## src/rtl/lcd_pattern_gen.sv

```systemverilog
// ---------------------------------------------------------------------------
// lcd_pattern_gen
//   RGB565 test-pattern generator for the LCD display path. Takes pixel
//   coordinates and a data request from the LCD timing driver. One cycle
//   later it returns a registered pixel from one of six patterns:
//     0 colour bars, 1 checkerboard, 2 horizontal ramp, 3 vertical ramp,
//     4 grid, 5 bouncing box (6/7 reserved, black).
//   The pattern select is latched only at frame start, so a frame never tears.
//
// Ports
//   lcd_pclk     in   pixel clock, rising edge
//   rst_n        in   asynchronous active-low reset
//   data_req     in   pixel request for (pixel_xpos, pixel_ypos) this cycle
//   pixel_xpos   in   [10:0] active-area column
//   pixel_ypos   in   [10:0] active-area row
//   mode         in   [2:0] requested pattern, sampled at frame start
//   pixel_data   out  [15:0] RGB565 pixel, one cycle after the request
//   pixel_valid  out  registered copy of data_req
// ---------------------------------------------------------------------------
module lcd_pattern_gen #(
  parameter int H_DISP     = 800,
  parameter int V_DISP     = 480,
  parameter int BAR_NUM    = 8,
  parameter int CHECK_LOG2 = 5,
  parameter int BOX_SIZE   = 32
) (
  input  logic        lcd_pclk,
  input  logic        rst_n,
  input  logic        data_req,
  input  logic [10:0] pixel_xpos,
  input  logic [10:0] pixel_ypos,
  input  logic [2:0]  mode,
  output logic [15:0] pixel_data,
  output logic        pixel_valid
);

  typedef enum logic [2:0] {
    PAT_BARS  = 3'd0,
    PAT_CHECK = 3'd1,
    PAT_HRAMP = 3'd2,
    PAT_VRAMP = 3'd3,
    PAT_GRID  = 3'd4,
    PAT_BOX   = 3'd5,
    PAT_RSV6  = 3'd6,
    PAT_RSV7  = 3'd7
  } pat_e;

  localparam logic [15:0] WHITE   = 16'hFFFF;
  localparam logic [15:0] YELLOW  = 16'hFFE0;
  localparam logic [15:0] CYAN    = 16'h07FF;
  localparam logic [15:0] GREEN   = 16'h07E0;
  localparam logic [15:0] MAGENTA = 16'hF81F;
  localparam logic [15:0] RED     = 16'hF800;
  localparam logic [15:0] BLUE    = 16'h001F;
  localparam logic [15:0] BLACK   = 16'h0000;

  localparam logic [10:0] BAR_W_M1 = 11'((H_DISP / BAR_NUM) - 1);
  localparam logic [2:0]  BAR_LAST = 3'(BAR_NUM - 1);
  localparam logic [10:0] H_LAST   = 11'(H_DISP - 1);
  localparam logic [10:0] V_LAST   = 11'(V_DISP - 1);
  localparam logic [10:0] BOX_XLIM = 11'(H_DISP - BOX_SIZE);
  localparam logic [10:0] BOX_YLIM = 11'(V_DISP - BOX_SIZE);
  localparam logic [11:0] BOX_SZ12 = 12'(BOX_SIZE);

  function automatic logic [15:0] bar_color(input logic [2:0] idx);
    case (idx)
      3'd0:    return WHITE;
      3'd1:    return YELLOW;
      3'd2:    return CYAN;
      3'd3:    return GREEN;
      3'd4:    return MAGENTA;
      3'd5:    return RED;
      3'd6:    return BLUE;
      default: return BLACK;
    endcase
  endfunction

  // Takes coordinate bits [7:2]; the 5-bit fields reuse the top five of them.
  function automatic logic [15:0] ramp565(input logic [5:0] v);
    return {v[5:1], v, v[5:1]};
  endfunction

  // One bounce step along an axis: returns {dir_next, pos_next}.
  function automatic logic [11:0] axis_step(input logic [10:0] pos,
                                            input logic        dir,
                                            input logic [10:0] lim);
    if (!dir) begin
      if (pos == lim) return {1'b1, pos - 11'd1};
      else            return {1'b0, pos + 11'd1};
    end else begin
      if (pos == 11'd0) return {1'b0, pos + 11'd1};
      else              return {1'b1, pos - 11'd1};
    end
  endfunction

  pat_e        mode_q;
  logic [2:0]  bar_idx_q;
  logic [10:0] bar_cnt_q;
  logic [10:0] box_x_q, box_y_q;
  logic        dir_x_q, dir_y_q;
  logic [15:0] pix_p1;
  logic        vld_p1;

  logic        frame_start, line_start, box_hit;
  pat_e        mode_cur;
  logic [2:0]  bar_idx_cur;
  logic [10:0] bar_cnt_cur;
  logic [11:0] step_x, step_y;
  logic [15:0] pix_p0;

  // Stage p0: decode request, advance bar counters, evaluate the pattern
  always_comb begin
    frame_start = data_req && (pixel_xpos == 11'd0) && (pixel_ypos == 11'd0);
    line_start  = data_req && (pixel_xpos == 11'd0);
    mode_cur    = frame_start ? pat_e'(mode) : mode_q;

    // Counters describe the current pixel, so the first pixel of bar k
    // lands exactly on x = k*W.
    bar_idx_cur = bar_idx_q;
    bar_cnt_cur = bar_cnt_q;
    if (line_start) begin
      bar_idx_cur = 3'd0;
      bar_cnt_cur = 11'd0;
    end else if (data_req) begin
      if ((bar_cnt_q == BAR_W_M1) && (bar_idx_q < BAR_LAST)) begin
        bar_idx_cur = bar_idx_q + 3'd1;
        bar_cnt_cur = 11'd0;
      end else begin
        bar_cnt_cur = bar_cnt_q + 11'd1;
      end
    end

    box_hit = ({1'b0, pixel_xpos} >= {1'b0, box_x_q}) &&
              ({1'b0, pixel_xpos} <  ({1'b0, box_x_q} + BOX_SZ12)) &&
              ({1'b0, pixel_ypos} >= {1'b0, box_y_q}) &&
              ({1'b0, pixel_ypos} <  ({1'b0, box_y_q} + BOX_SZ12));

    step_x = axis_step(box_x_q, dir_x_q, BOX_XLIM);
    step_y = axis_step(box_y_q, dir_y_q, BOX_YLIM);

    pix_p0 = BLACK;
    if (data_req) begin
      case (mode_cur)
        PAT_BARS:  pix_p0 = bar_color(bar_idx_cur);
        PAT_CHECK: pix_p0 = (pixel_xpos[CHECK_LOG2] ^ pixel_ypos[CHECK_LOG2]) ? WHITE : BLACK;
        PAT_HRAMP: pix_p0 = ramp565(pixel_xpos[7:2]);
        PAT_VRAMP: pix_p0 = ramp565(pixel_ypos[7:2]);
        PAT_GRID:  pix_p0 = ((pixel_xpos[3:0] == 4'd0) || (pixel_ypos[3:0] == 4'd0) ||
                             (pixel_xpos == H_LAST) || (pixel_ypos == V_LAST)) ? WHITE : BLACK;
        PAT_BOX:   pix_p0 = box_hit ? RED : BLUE;
        default:   pix_p0 = BLACK;
      endcase
    end
  end

  // Stage p1: registered pixel output and per-frame state
  always_ff @(posedge lcd_pclk or negedge rst_n) begin
    if (!rst_n) begin
      mode_q    <= PAT_BARS;
      bar_idx_q <= 3'd0;
      bar_cnt_q <= 11'd0;
      box_x_q   <= 11'd0;
      box_y_q   <= 11'd0;
      dir_x_q   <= 1'b0;
      dir_y_q   <= 1'b0;
      pix_p1    <= BLACK;
      vld_p1    <= 1'b0;
    end else begin
      pix_p1    <= pix_p0;
      vld_p1    <= data_req;
      bar_idx_q <= bar_idx_cur;
      bar_cnt_q <= bar_cnt_cur;
      // Box moves once per frame, after the frame-start pixel used the old position.
      if (frame_start) begin
        mode_q  <= mode_cur;
        dir_x_q <= step_x[11];
        box_x_q <= step_x[10:0];
        dir_y_q <= step_y[11];
        box_y_q <= step_y[10:0];
      end
    end
  end

  assign pixel_data  = pix_p1;
  assign pixel_valid = vld_p1;

endmodule

```

## config.mk

```make
export PLATFORM = asap7
export DESIGN_NAME = lcd_pattern_gen
export DESIGN_NICKNAME = d
export VERILOG_FILES = /design/src/rtl/lcd_pattern_gen.sv
export SDC_FILE = /design/constraint.sdc
export NUM_CORES = 1
export LEC_CHECK = 0
export ABC_CLOCK_PERIOD_IN_PS = 390
export BUFFER_PORTS_ARGS = -buffer_cell BUFx2_ASAP7_75t_R
export CORE_ASPECT_RATIO = 1.25
export CORE_MARGIN = 1
export CORE_UTILIZATION = 35
export CORNER = BC
export CTS_CLUSTER_DIAMETER = 50
export DETAILED_ROUTE_END_ITERATION = 16
export PLACE_DENSITY = 0.61
export SYNTH_ARGS = -nofsm -noshare
export SYNTH_HDL_FRONTEND = slang
export SYNTH_SLANG_ARGS = --single-unit
export TNS_END_PERCENT = 5
```

## constraint.sdc

```tcl
# times in ps, capacitances in fF
create_clock -name lcd_pclk -period 390 [get_ports lcd_pclk]
set_input_delay 117 -clock lcd_pclk [delete_from_list [all_inputs] [get_ports lcd_pclk]]
set_output_delay 117 -clock lcd_pclk [all_outputs]
set_load 1 [all_outputs]
```

==> results.json, run 1 <==
{
  "grt_max_degree": 59,
  "routed_wirelength_um": 1400,
  "gp_congestion": 0.555,
  "antenna_cells": 0,
  "cts_resized": 0,
  "cts_tree": "built",
  "wl_m4_um": 89,
  "async_flop_share_pct": 100,
  "initial_core_util_pct": 35.8,
  "grt.overflow.total": 0,
  "wl_m3_um": 803,
  "crit_chain": "BUFx2 > OR4x1 > OR5x1 > OR2x2 > OAI21x1 > AND3x2 > AO221x2 > OA31x2",
  "fin_skew_ps": 3.69,
  "p_per_area_mw_per_mm2": 6020,
  "grt_pass1_wl_um": 2220,
  "synth_area_um2": 68.3,
  "syn_area_per_cell_um2": 0.135,
  "placementRows": 57,
  "synth_top_area_cell": "DFFASRHQNx1",
  "clockBufferDepth": 2,
  "leakage_uw": 0.0460,
  "arrival_ps": 362,
  "cts_num_sinks": 58,
  "rsz0062_at_grt": "no",
  "crit_fanout": 7,
  "postCtsSetupBuffers": 0,
  "first_global_vias": 4640,
  "worst_pin_slew_ps": 194,
  "dp.final_hpwl_um": 1090,
  "period_needed_ps": 331,
  "ys_seq_elements": 58,
  "vias": 4952,
  "final_util_pct": 40.3,
  "clkTransAtPathRegs_ps": 16,
  "num-nets-final": 617,
  "ys_seq_area_share_pct": 32.2,
  "numCtsBuffers": 9,
  "avgRoutedWirePerCell_um": 1.98,
  "die_w_um": 14.5,
  "drc": 0,
  "clkLatencyLatePin_ps": 47,
  "period_share_pct": 84.9,
  "first_pass_iters": 4,
  "drv_slew": 0,
  "cts.hold.buffers_added": 0,
  "clockRootBuffer": "BUFx4",
  "drive_gt1_share_pct": 38.0,
  "detail_route.iter0.violations": 168,
  "hold_class": "reg -> reg",
  "portBuffers": 44,
  "wl_m2_um": 472,
  "clkPwrFrac_pct": 37.6,
  "setup_viol": 0,
  "yosysUniqueCellTypes": 45,
  "max_stage_delay_ps": 53,
  "cp_slowest_cell": "OR5x1",
  "core-area_um2": 191,
  "routed_via_density": 6.99,
  "num_io_pins": 45,
  "cap_violations": 0,
  "die_area_um2": 255,
  "p_int_uw": 306,
  "synth_warnings": 1,
  "status": "complete, no violations",
  "grtUsageTotal_pct": 6.74,
  "hold_viol_final": 0,
  "area_growth_pct": 12.6,
  "seq_power_share_pct": 42.7,
  "rr_worst_depth": 6,
  "synth_area_leaders": "DFFASRHQNx1, XNOR2x2, OA21x2",
  "holdPathStages": 1,
  "path_class": "in -> reg",
  "stdcell_count": 708,
  "htree_levels": 3,
  "placed_cells_incl_taps": 692,
  "power.total_uw": 463,
  "synth_flop_cell": "DFFASRHQNx1",
  "combinationalPowerShare_pct": 19.8,
  "tns_ps": 0,
  "syn_inst": 505,
  "cp-end-kind": "register",
  "switchingPower_uw": 157,
  "switching_share_pct": 34.0,
  "antenna_left": 0,
  "crit_path_start_kind": "primary input",
  "fmax_mhz": 3020,
  "required_ps": 421,
  "peakVddDrop_v": 0.00159,
  "slew_headroom_pct": 39.4,
  "die_h_um": 17.6,
  "yosysTopAreaCellShare_pct": 32.2,
  "mostFrequentLayoutCells": "DFFASRHQNx1, TIEHIx1, INVx1, BUFx2, AO21x1"
}
kinds of logic after synthesis:
kind of cell | Yosys count | synth area share (%)
other cells | 1 | 0.0640
fa+ha+maj | 10 | 1.92
xor+xnor | 39 | 9.15
buf+inv | 90 | 7.60
simple gates | 159 | 22.2
compound gates | 148 | 26.9
flops | 58 | 32.2
per-layer routing:
metal	part of all wire, %	GRT usage (%)	vias to the layer above
M6	0	0	0
M2	34	12.9	2783
M5	2.6	1.89	0
M7	0	0	-
M1	-	-	1914
M3	57	15.9	219
M4	6.4	1.63	36
flip-flops by register name, summed over array words and instances (netlist names):
register and cells:
box_y_q 11, bar_idx_q 3, pixel_data 16, dir_y_q 1, bar_cnt_q 11, dir_x_q 1
box_x_q 11, mode_q 3, pixel_valid 1
metrics by stage:
step	hold slack [ps]	cell area, um2	worst slack [ps]
after global routing	45.2	77.0	57.5
after CTS	43.5	77.0	61.3
after detailed placement	43.4	75.3	14.5
final	43.3	77.0	58.9
after global placement	42.0	75.3	18.2
after floorplan	40.0	70.8	37.1
area by class of cell:
| type | instances | area [um2] |
|---|---|---|
| Sequential cell | 58 | 22.0 |
| Timing Repair Buffer | 51 | 3.88 |
| Tie cell | 58 | 2.54 |
| Tap cell | 114 | 3.32 |
| Inverter | 55 | 2.48 |
| Fill cell | 965 | 114 |
| Clock buffer | 10 | 1.15 |
| Clock inverter | 6 | 0.481 |
| Multi-Input combinational cell | 356 | 41.1 |
path summary, 6_finish.rpt:
| kind | end | start | slack (ps) |
|---|---|---|---|
| max in group asynchronous | dir_x_q$_DFFE_PN0P_ | rst_n | 245 |
| setup / recovery | pixel_data[4]$_DFF_PN0_ | pixel_xpos[3] | 59 |
| hold / removal | bar_cnt_q[10]$_DFFE_PN0P_ | bar_cnt_q[10]$_DFFE_PN0P_ | 43 |
| setup reg to reg | box_y_q[9]$_DFFE_PN0P_ | box_y_q[0]$_DFFE_PN0P_ | 103 |
| hold reg to reg | bar_cnt_q[10]$_DFFE_PN0P_ | bar_cnt_q[10]$_DFFE_PN0P_ | 43 |
| min in group asynchronous | bar_cnt_q[8]$_DFFE_PN0P_ | rst_n | 109 |
worst max-delay path: cells and delay by family:
family	cells	cell delay [ps]
AO/OA/AOI/OAI	3	80
buffers and inverters	1	16
AND/OR/NAND/NOR	4	145
synth_stat cells (3+ instances only):
| cell type | count |
|---|---|
| AND2x2 | 16 |
| AND3x1 | 24 |
| AND4x1 | 15 |
| AND5x1 | 7 |
| AO21x1 | 33 |
| AO221x1 | 5 |
| AO221x2 | 5 |
| AO32x1 | 6 |
| AOI21x1 | 13 |
| BUFx2 | 32 |
| DFFASRHQNx1 | 58 |
| INVx1 | 52 |
| MAJx2 | 10 |
| NAND2x1 | 15 |
| NOR2x1 | 17 |
| NOR3x1 | 5 |
| OA211x2 | 8 |
| OA21x2 | 32 |
| OA22x2 | 3 |
| OA31x2 | 12 |
| OAI21x1 | 16 |
| OR2x2 | 18 |
| OR3x1 | 21 |
| OR4x1 | 11 |
| OR5x1 | 4 |
| XNOR2x2 | 22 |
| XOR2x2 | 17 |
power by group through the flow:
stage / clock network, uW / logic [uW] / registers, uW
3_5_place_dp: 0 / 91.1 / 202
5_1_grt: 185 / 95.5 / 199
3_3_place_gp: 0 / 90.2 / 202
6_report: 174 / 91.6 / 198
2_1_floorplan: 0 / 71.3 / 200
4_1_cts: 177 / 91.5 / 198
Power figures use the tool's default switching activity.
==> run 2: changes to the inputs <==
--- a/config.mk
+++ b/config.mk
@@ -5,7 +5,7 @@
 export SDC_FILE = /design/constraint.sdc
 export NUM_CORES = 1
 export LEC_CHECK = 0
-export ABC_CLOCK_PERIOD_IN_PS = 390
+export ABC_CLOCK_PERIOD_IN_PS = 345
 export BUFFER_PORTS_ARGS = -buffer_cell BUFx2_ASAP7_75t_R
 export CORE_ASPECT_RATIO = 1.25
 export CORE_MARGIN = 1
==> constraint.sdc (replaced) <==
# times in ps, capacitances in fF
create_clock -name lcd_pclk -period 345 [get_ports lcd_pclk]
set_input_delay 103.5 -clock lcd_pclk [delete_from_list [all_inputs] [get_ports lcd_pclk]]
set_output_delay 103.5 -clock lcd_pclk [all_outputs]
set_load 1 [all_outputs]
==> results.json, run 2 (synthesis gave the netlist of run 1 again) <==
{
  "largest_reg_flops": 16,
  "crit_path_start_kind": "primary input",
  "crit_fanout": 5,
  "fmax_mhz": 3310,
  "grt_max_degree": 59,
  "postCtsSetupBuffers": 0,
  "period_needed_ps": 302,
  "numCtsBuffers": 9,
  "path_class": "in -> reg",
  "initial_core_util_pct": 35.8,
  "num_io_pins": 45,
  "required_ps": 376,
  "clockBufferDepth": 2,
  "die_h_um": 17.6,
  "grt.overflow.total": 0,
  "htree_levels": 3,
  "cts_num_sinks": 58,
  "core-area_um2": 191,
  "dp.final_hpwl_um": 1130,
  "cts_resized": 0,
  "arrival_ps": 333,
  "clockRootBuffer": "BUFx4",
  "period_share_pct": 87.4,
  "p_per_area_mw_per_mm2": 7190,
  "whs_ps": 43.8,
  "first_global_vias": 4862,
  "setup_viol": 0,
  "antenna_cells": 0,
  "routed_via_density": 6.87,
  "cap_violations": 0,
  "first_pass_iters": 3,
  "mostFrequentLayoutCells": "DFFASRHQNx1, TIEHIx1, INVx1, BUFx2, AO21x1",
  "drive_gt1_share_pct": 40.6,
  "status": "complete, no violations",
  "hold_viol_final": 0,
  "fin_skew_ps": 2.91,
  "portBuffers": 44,
  "post_dp_cell_area_um2": 77.8,
  "grtUsageTotal_pct": 7.00,
  "peakVddDrop_v": 0.00194,
  "drc": 0,
  "cts_tree": "built",
  "leakage_uw": 0.0491,
  "finalInstanceArea_um2": 79.9,
  "gp_congestion": 0.553,
  "die_area_um2": 255,
  "slew_headroom_pct": 40.9,
  "drv_slew": 0,
  "clkLatencyLatePin_ps": 47,
  "detail_route.iter0.violations": 97,
  "rsz0062_at_grt": "no",
  "clkTransAtPathRegs_ps": 15,
  "r2r_slack_ps": 58,
  "antenna_left": 0,
  "num-nets-final": 643,
  "die_w_um": 14.5,
  "grt_pass1_wl_um": 2320,
  "cts.hold.buffers_added": 0,
  "area_growth_pct": 16.9,
  "cp-end-kind": "register",
  "placementRows": 57,
  "routed_wirelength_um": 1440,
  "power.total_uw": 574,
  "hold_class": "reg -> reg",
  "worst_pin_slew_ps": 189,
  "avgRoutedWirePerCell_um": 1.96,
  "vias": 5046
}
## run 2: worst paths after layout
kind                                            from                         to  cells after the start
min in group asynchronous                      rst_n   bar_cnt_q[8]$_DFFE_PN0P_                      1
max                                    pixel_xpos[3]   pixel_data[13]$_DFF_PN0_                     10
max in group asynchronous                      rst_n     box_x_q[9]$_DFFE_PN0P_                      1
min reg2reg                bar_cnt_q[10]$_DFFE_PN0P_  bar_cnt_q[10]$_DFFE_PN0P_                      1
max reg2reg                   box_y_q[1]$_DFFE_PN0P_     box_y_q[9]$_DFFE_PN0P_                      6
min                        bar_cnt_q[10]$_DFFE_PN0P_  bar_cnt_q[10]$_DFFE_PN0P_                      1
## run 2: power breakdown
group | internal (uW) | leakage [uW] | total (uW) | switching [uW]
registers | 203 | 0.00662 | 224 | 20.6
clock network | 143 | 0.00173 | 240 | 97.4
logic | 55.7 | 0.0407 | 110 | 53.9
## run 2: critical path: stages
cell and delay (ps):
BUFx2 12, OR4x1 29, OR5x1 44, BUFx3 22
OAI21x1 11, OAI21x1 17, INVx3 10, AND3x1 20
AND4x2 35, OA31x2 26
## run 2: stage by stage
step / cells / setup slack [ps] / utilization (%) / setup TNS [ps]
after global routing: 734 / 41.9 / 41.8 / 0
final: 734 / 43.3 / 41.8 / 0
after detailed placement: 718 / -1.44 / 40.7 / -7.46
after global placement: 718 / 2.70 / 40.7 / 0
after floorplan: 562 / 5.62 / - / 0
after CTS: 734 / 45.9 / 41.8 / 0
## run 2: area by class of cell
type                    count  area [um2]
clock buffers              14        1.91
clock inverters             2       0.175
fillers                   947         111
inverters                  55        2.48
multi-input cells         356        41.1
flip-flops and latches     58        22.0
well taps                 114        3.32
tie cells                  58        2.54
repair buffers             77        6.33
## run 2: metal layers
layer	global-route usage, %	vias up	wire length (um)
M7	0	-	0
M6	0	0	0
M5	1.76	0	38
M4	1.46	39	78
M3	16.5	198	811
M2	13.9	2843	506
M1	-	1966	-
==> run 3: changes to the inputs <==
--- a/config.mk
+++ b/config.mk
@@ -13,7 +13,6 @@
 export CORNER = BC
 export CTS_CLUSTER_DIAMETER = 50
 export DETAILED_ROUTE_END_ITERATION = 16
-export PLACE_DENSITY = 0.61
 export SYNTH_ARGS = -nofsm -noshare
 export SYNTH_HDL_FRONTEND = slang
 export SYNTH_SLANG_ARGS = --single-unit
==> results.json, run 3 (synthesis gave the netlist of run 1 again) <==
{
  "reg2reg_from": "box_y_q[8]$_DFFE_PN0P_",
  "drc": 0,
  "antenna_left": 0,
  "clockBufferDepth": 2,
  "num_io_pins": 45,
  "fin_skew_ps": 3.91,
  "avgRoutedWirePerCell_um": 1.91,
  "detail_route.iter0.violations": 139,
  "die_w_um": 14.5,
  "period_share_pct": 87.3,
  "htree_levels": 3,
  "vias": 4927,
  "rsz0062_at_grt": "no",
  "portBuffers": 44,
  "cts_num_sinks": 58,
  "status": "complete, no violations",
  "mostFrequentLayoutCells": "DFFASRHQNx1, TIEHIx1, INVx1, BUFx2, AO21x1",
  "area_growth_pct": 16.2,
  "routed_via_density": 6.72,
  "routed_wirelength_um": 1400,
  "first_pass_iters": 4,
  "max_stage_delay_ps": 44,
  "crit_path_frequent_cell": "OAI21x1",
  "worst_pin_slew_ps": 219,
  "peakVddDrop_v": 0.00245,
  "path_class": "in -> reg",
  "post_dp_cell_area_um2": 77.6,
  "numCtsBuffers": 9,
  "cts_resized": 0,
  "p_per_area_mw_per_mm2": 6900,
  "cp-end-kind": "register",
  "clkLatencyLatePin_ps": 47,
  "crit_chain": "BUFx2 > OR4x1 > OR5x1 > BUFx3 > OAI21x1 > OAI21x1 > INVx3 > AND3x1 > AND4x2 > OA31x2",
  "postCtsSetupBuffers": 0,
  "stdcell_count": 733,
  "hold_viol_final": 0,
  "gp_congestion": 0.555,
  "required_ps": 376,
  "leakage_uw": 0.0485,
  "r2r_slack_ps": 62,
  "drive_gt1_share_pct": 40.5,
  "clockRootBuffer": "BUFx4",
  "placed_cells_incl_taps": 717,
  "clkTransAtPathRegs_ps": 16,
  "die_area_um2": 255,
  "crit_start": "pixel_xpos[3]",
  "drv_slew": 0,
  "final_util_pct": 41.6,
  "placementRows": 57,
  "slew_headroom_pct": 31.7,
  "grt_max_degree": 59,
  "initial_core_util_pct": 35.8,
  "antenna_cells": 0,
  "period_needed_ps": 301,
  "power.total_uw": 548,
  "num-nets-final": 642,
  "finalInstanceArea_um2": 79.4,
  "die_h_um": 17.6,
  "grt.overflow.total": 0,
  "first_global_vias": 4722,
  "hold_class": "reg -> reg",
  "cts_tree": "built",
  "largest_reg_flops": 16,
  "grt_pass1_wl_um": 2260,
  "cp_slowest_cell": "OR5x1",
  "cap_violations": 0,
  "setup_viol": 0,
  "cts.hold.buffers_added": 0,
  "core-area_um2": 191,
  "crit_path_start_kind": "primary input",
  "dp.final_hpwl_um": 1120,
  "arrival_ps": 332,
  "hp-start": "bar_cnt_q[10]$_DFFE_PN0P_",
  "fmax_mhz": 3320,
  "crit_fanout": 5,
  "grtUsageTotal_pct": 6.81
}
==> run 3: layout make-up <==
class	count	area [um2]
tap	114	3.32
fill	979	112
sequential	58	22.0
clock buffer	11	1.39
timing repair buffer	76	6.18
inverter	55	2.48
multi-input combinational	356	41.1
clock inverter	5	0.423
tie	58	2.54
==> run 3: path summary, 6_finish.rpt <==
kind / depth (start not counted) / to
setup / recovery: 10 / pixel_data[15]$_DFF_PN0_
hold / removal: 1 / bar_cnt_q[10]$_DFFE_PN0P_
setup reg to reg: 7 / pixel_data[15]$_DFF_PN0_
hold reg to reg: 1 / bar_cnt_q[10]$_DFFE_PN0P_
max in group asynchronous: 1 / box_x_q[10]$_DFFE_PN0P_
min in group asynchronous: 1 / bar_cnt_q[8]$_DFFE_PN0P_
==> run 3: critical path, delay by kind of cell <==
kind,cells,cell delay [ps]
AND/OR/NAND/NOR,4,129
AO/OA/AOI/OAI,3,54
buffers and inverters,3,44
==> run 3: through the flow <==
stage / TNS [ps] / hold WS (ps) / setup WS, ps
after floorplan: 0 / 40.0 / 5.62
after global placement: 0 / 41.6 / 2.82
after detailed placement: -8.18 / 42.5 / -2.30
after CTS: 0 / 42.8 / 45.9
after global routing: 0 / 44.2 / 40.9
final: 0 / 42.4 / 43.9
==> run 3: per-layer routing <==
layer	vias up	routed length [um]	GRT usage, %
M1	1964	-	-
M2	2780	493	13.5
M3	150	794	15.8
M4	33	73	1.41
M5	0	40	1.99
M6	0	0	0
M7	-	0	0
==> run 3: where the power goes <==
part	internal [uW]	leakage, uW	switching [uW]
combinational	55.6	0.0405	53.3
clock	110	0.00145	106
sequential	203	0.00662	20.3
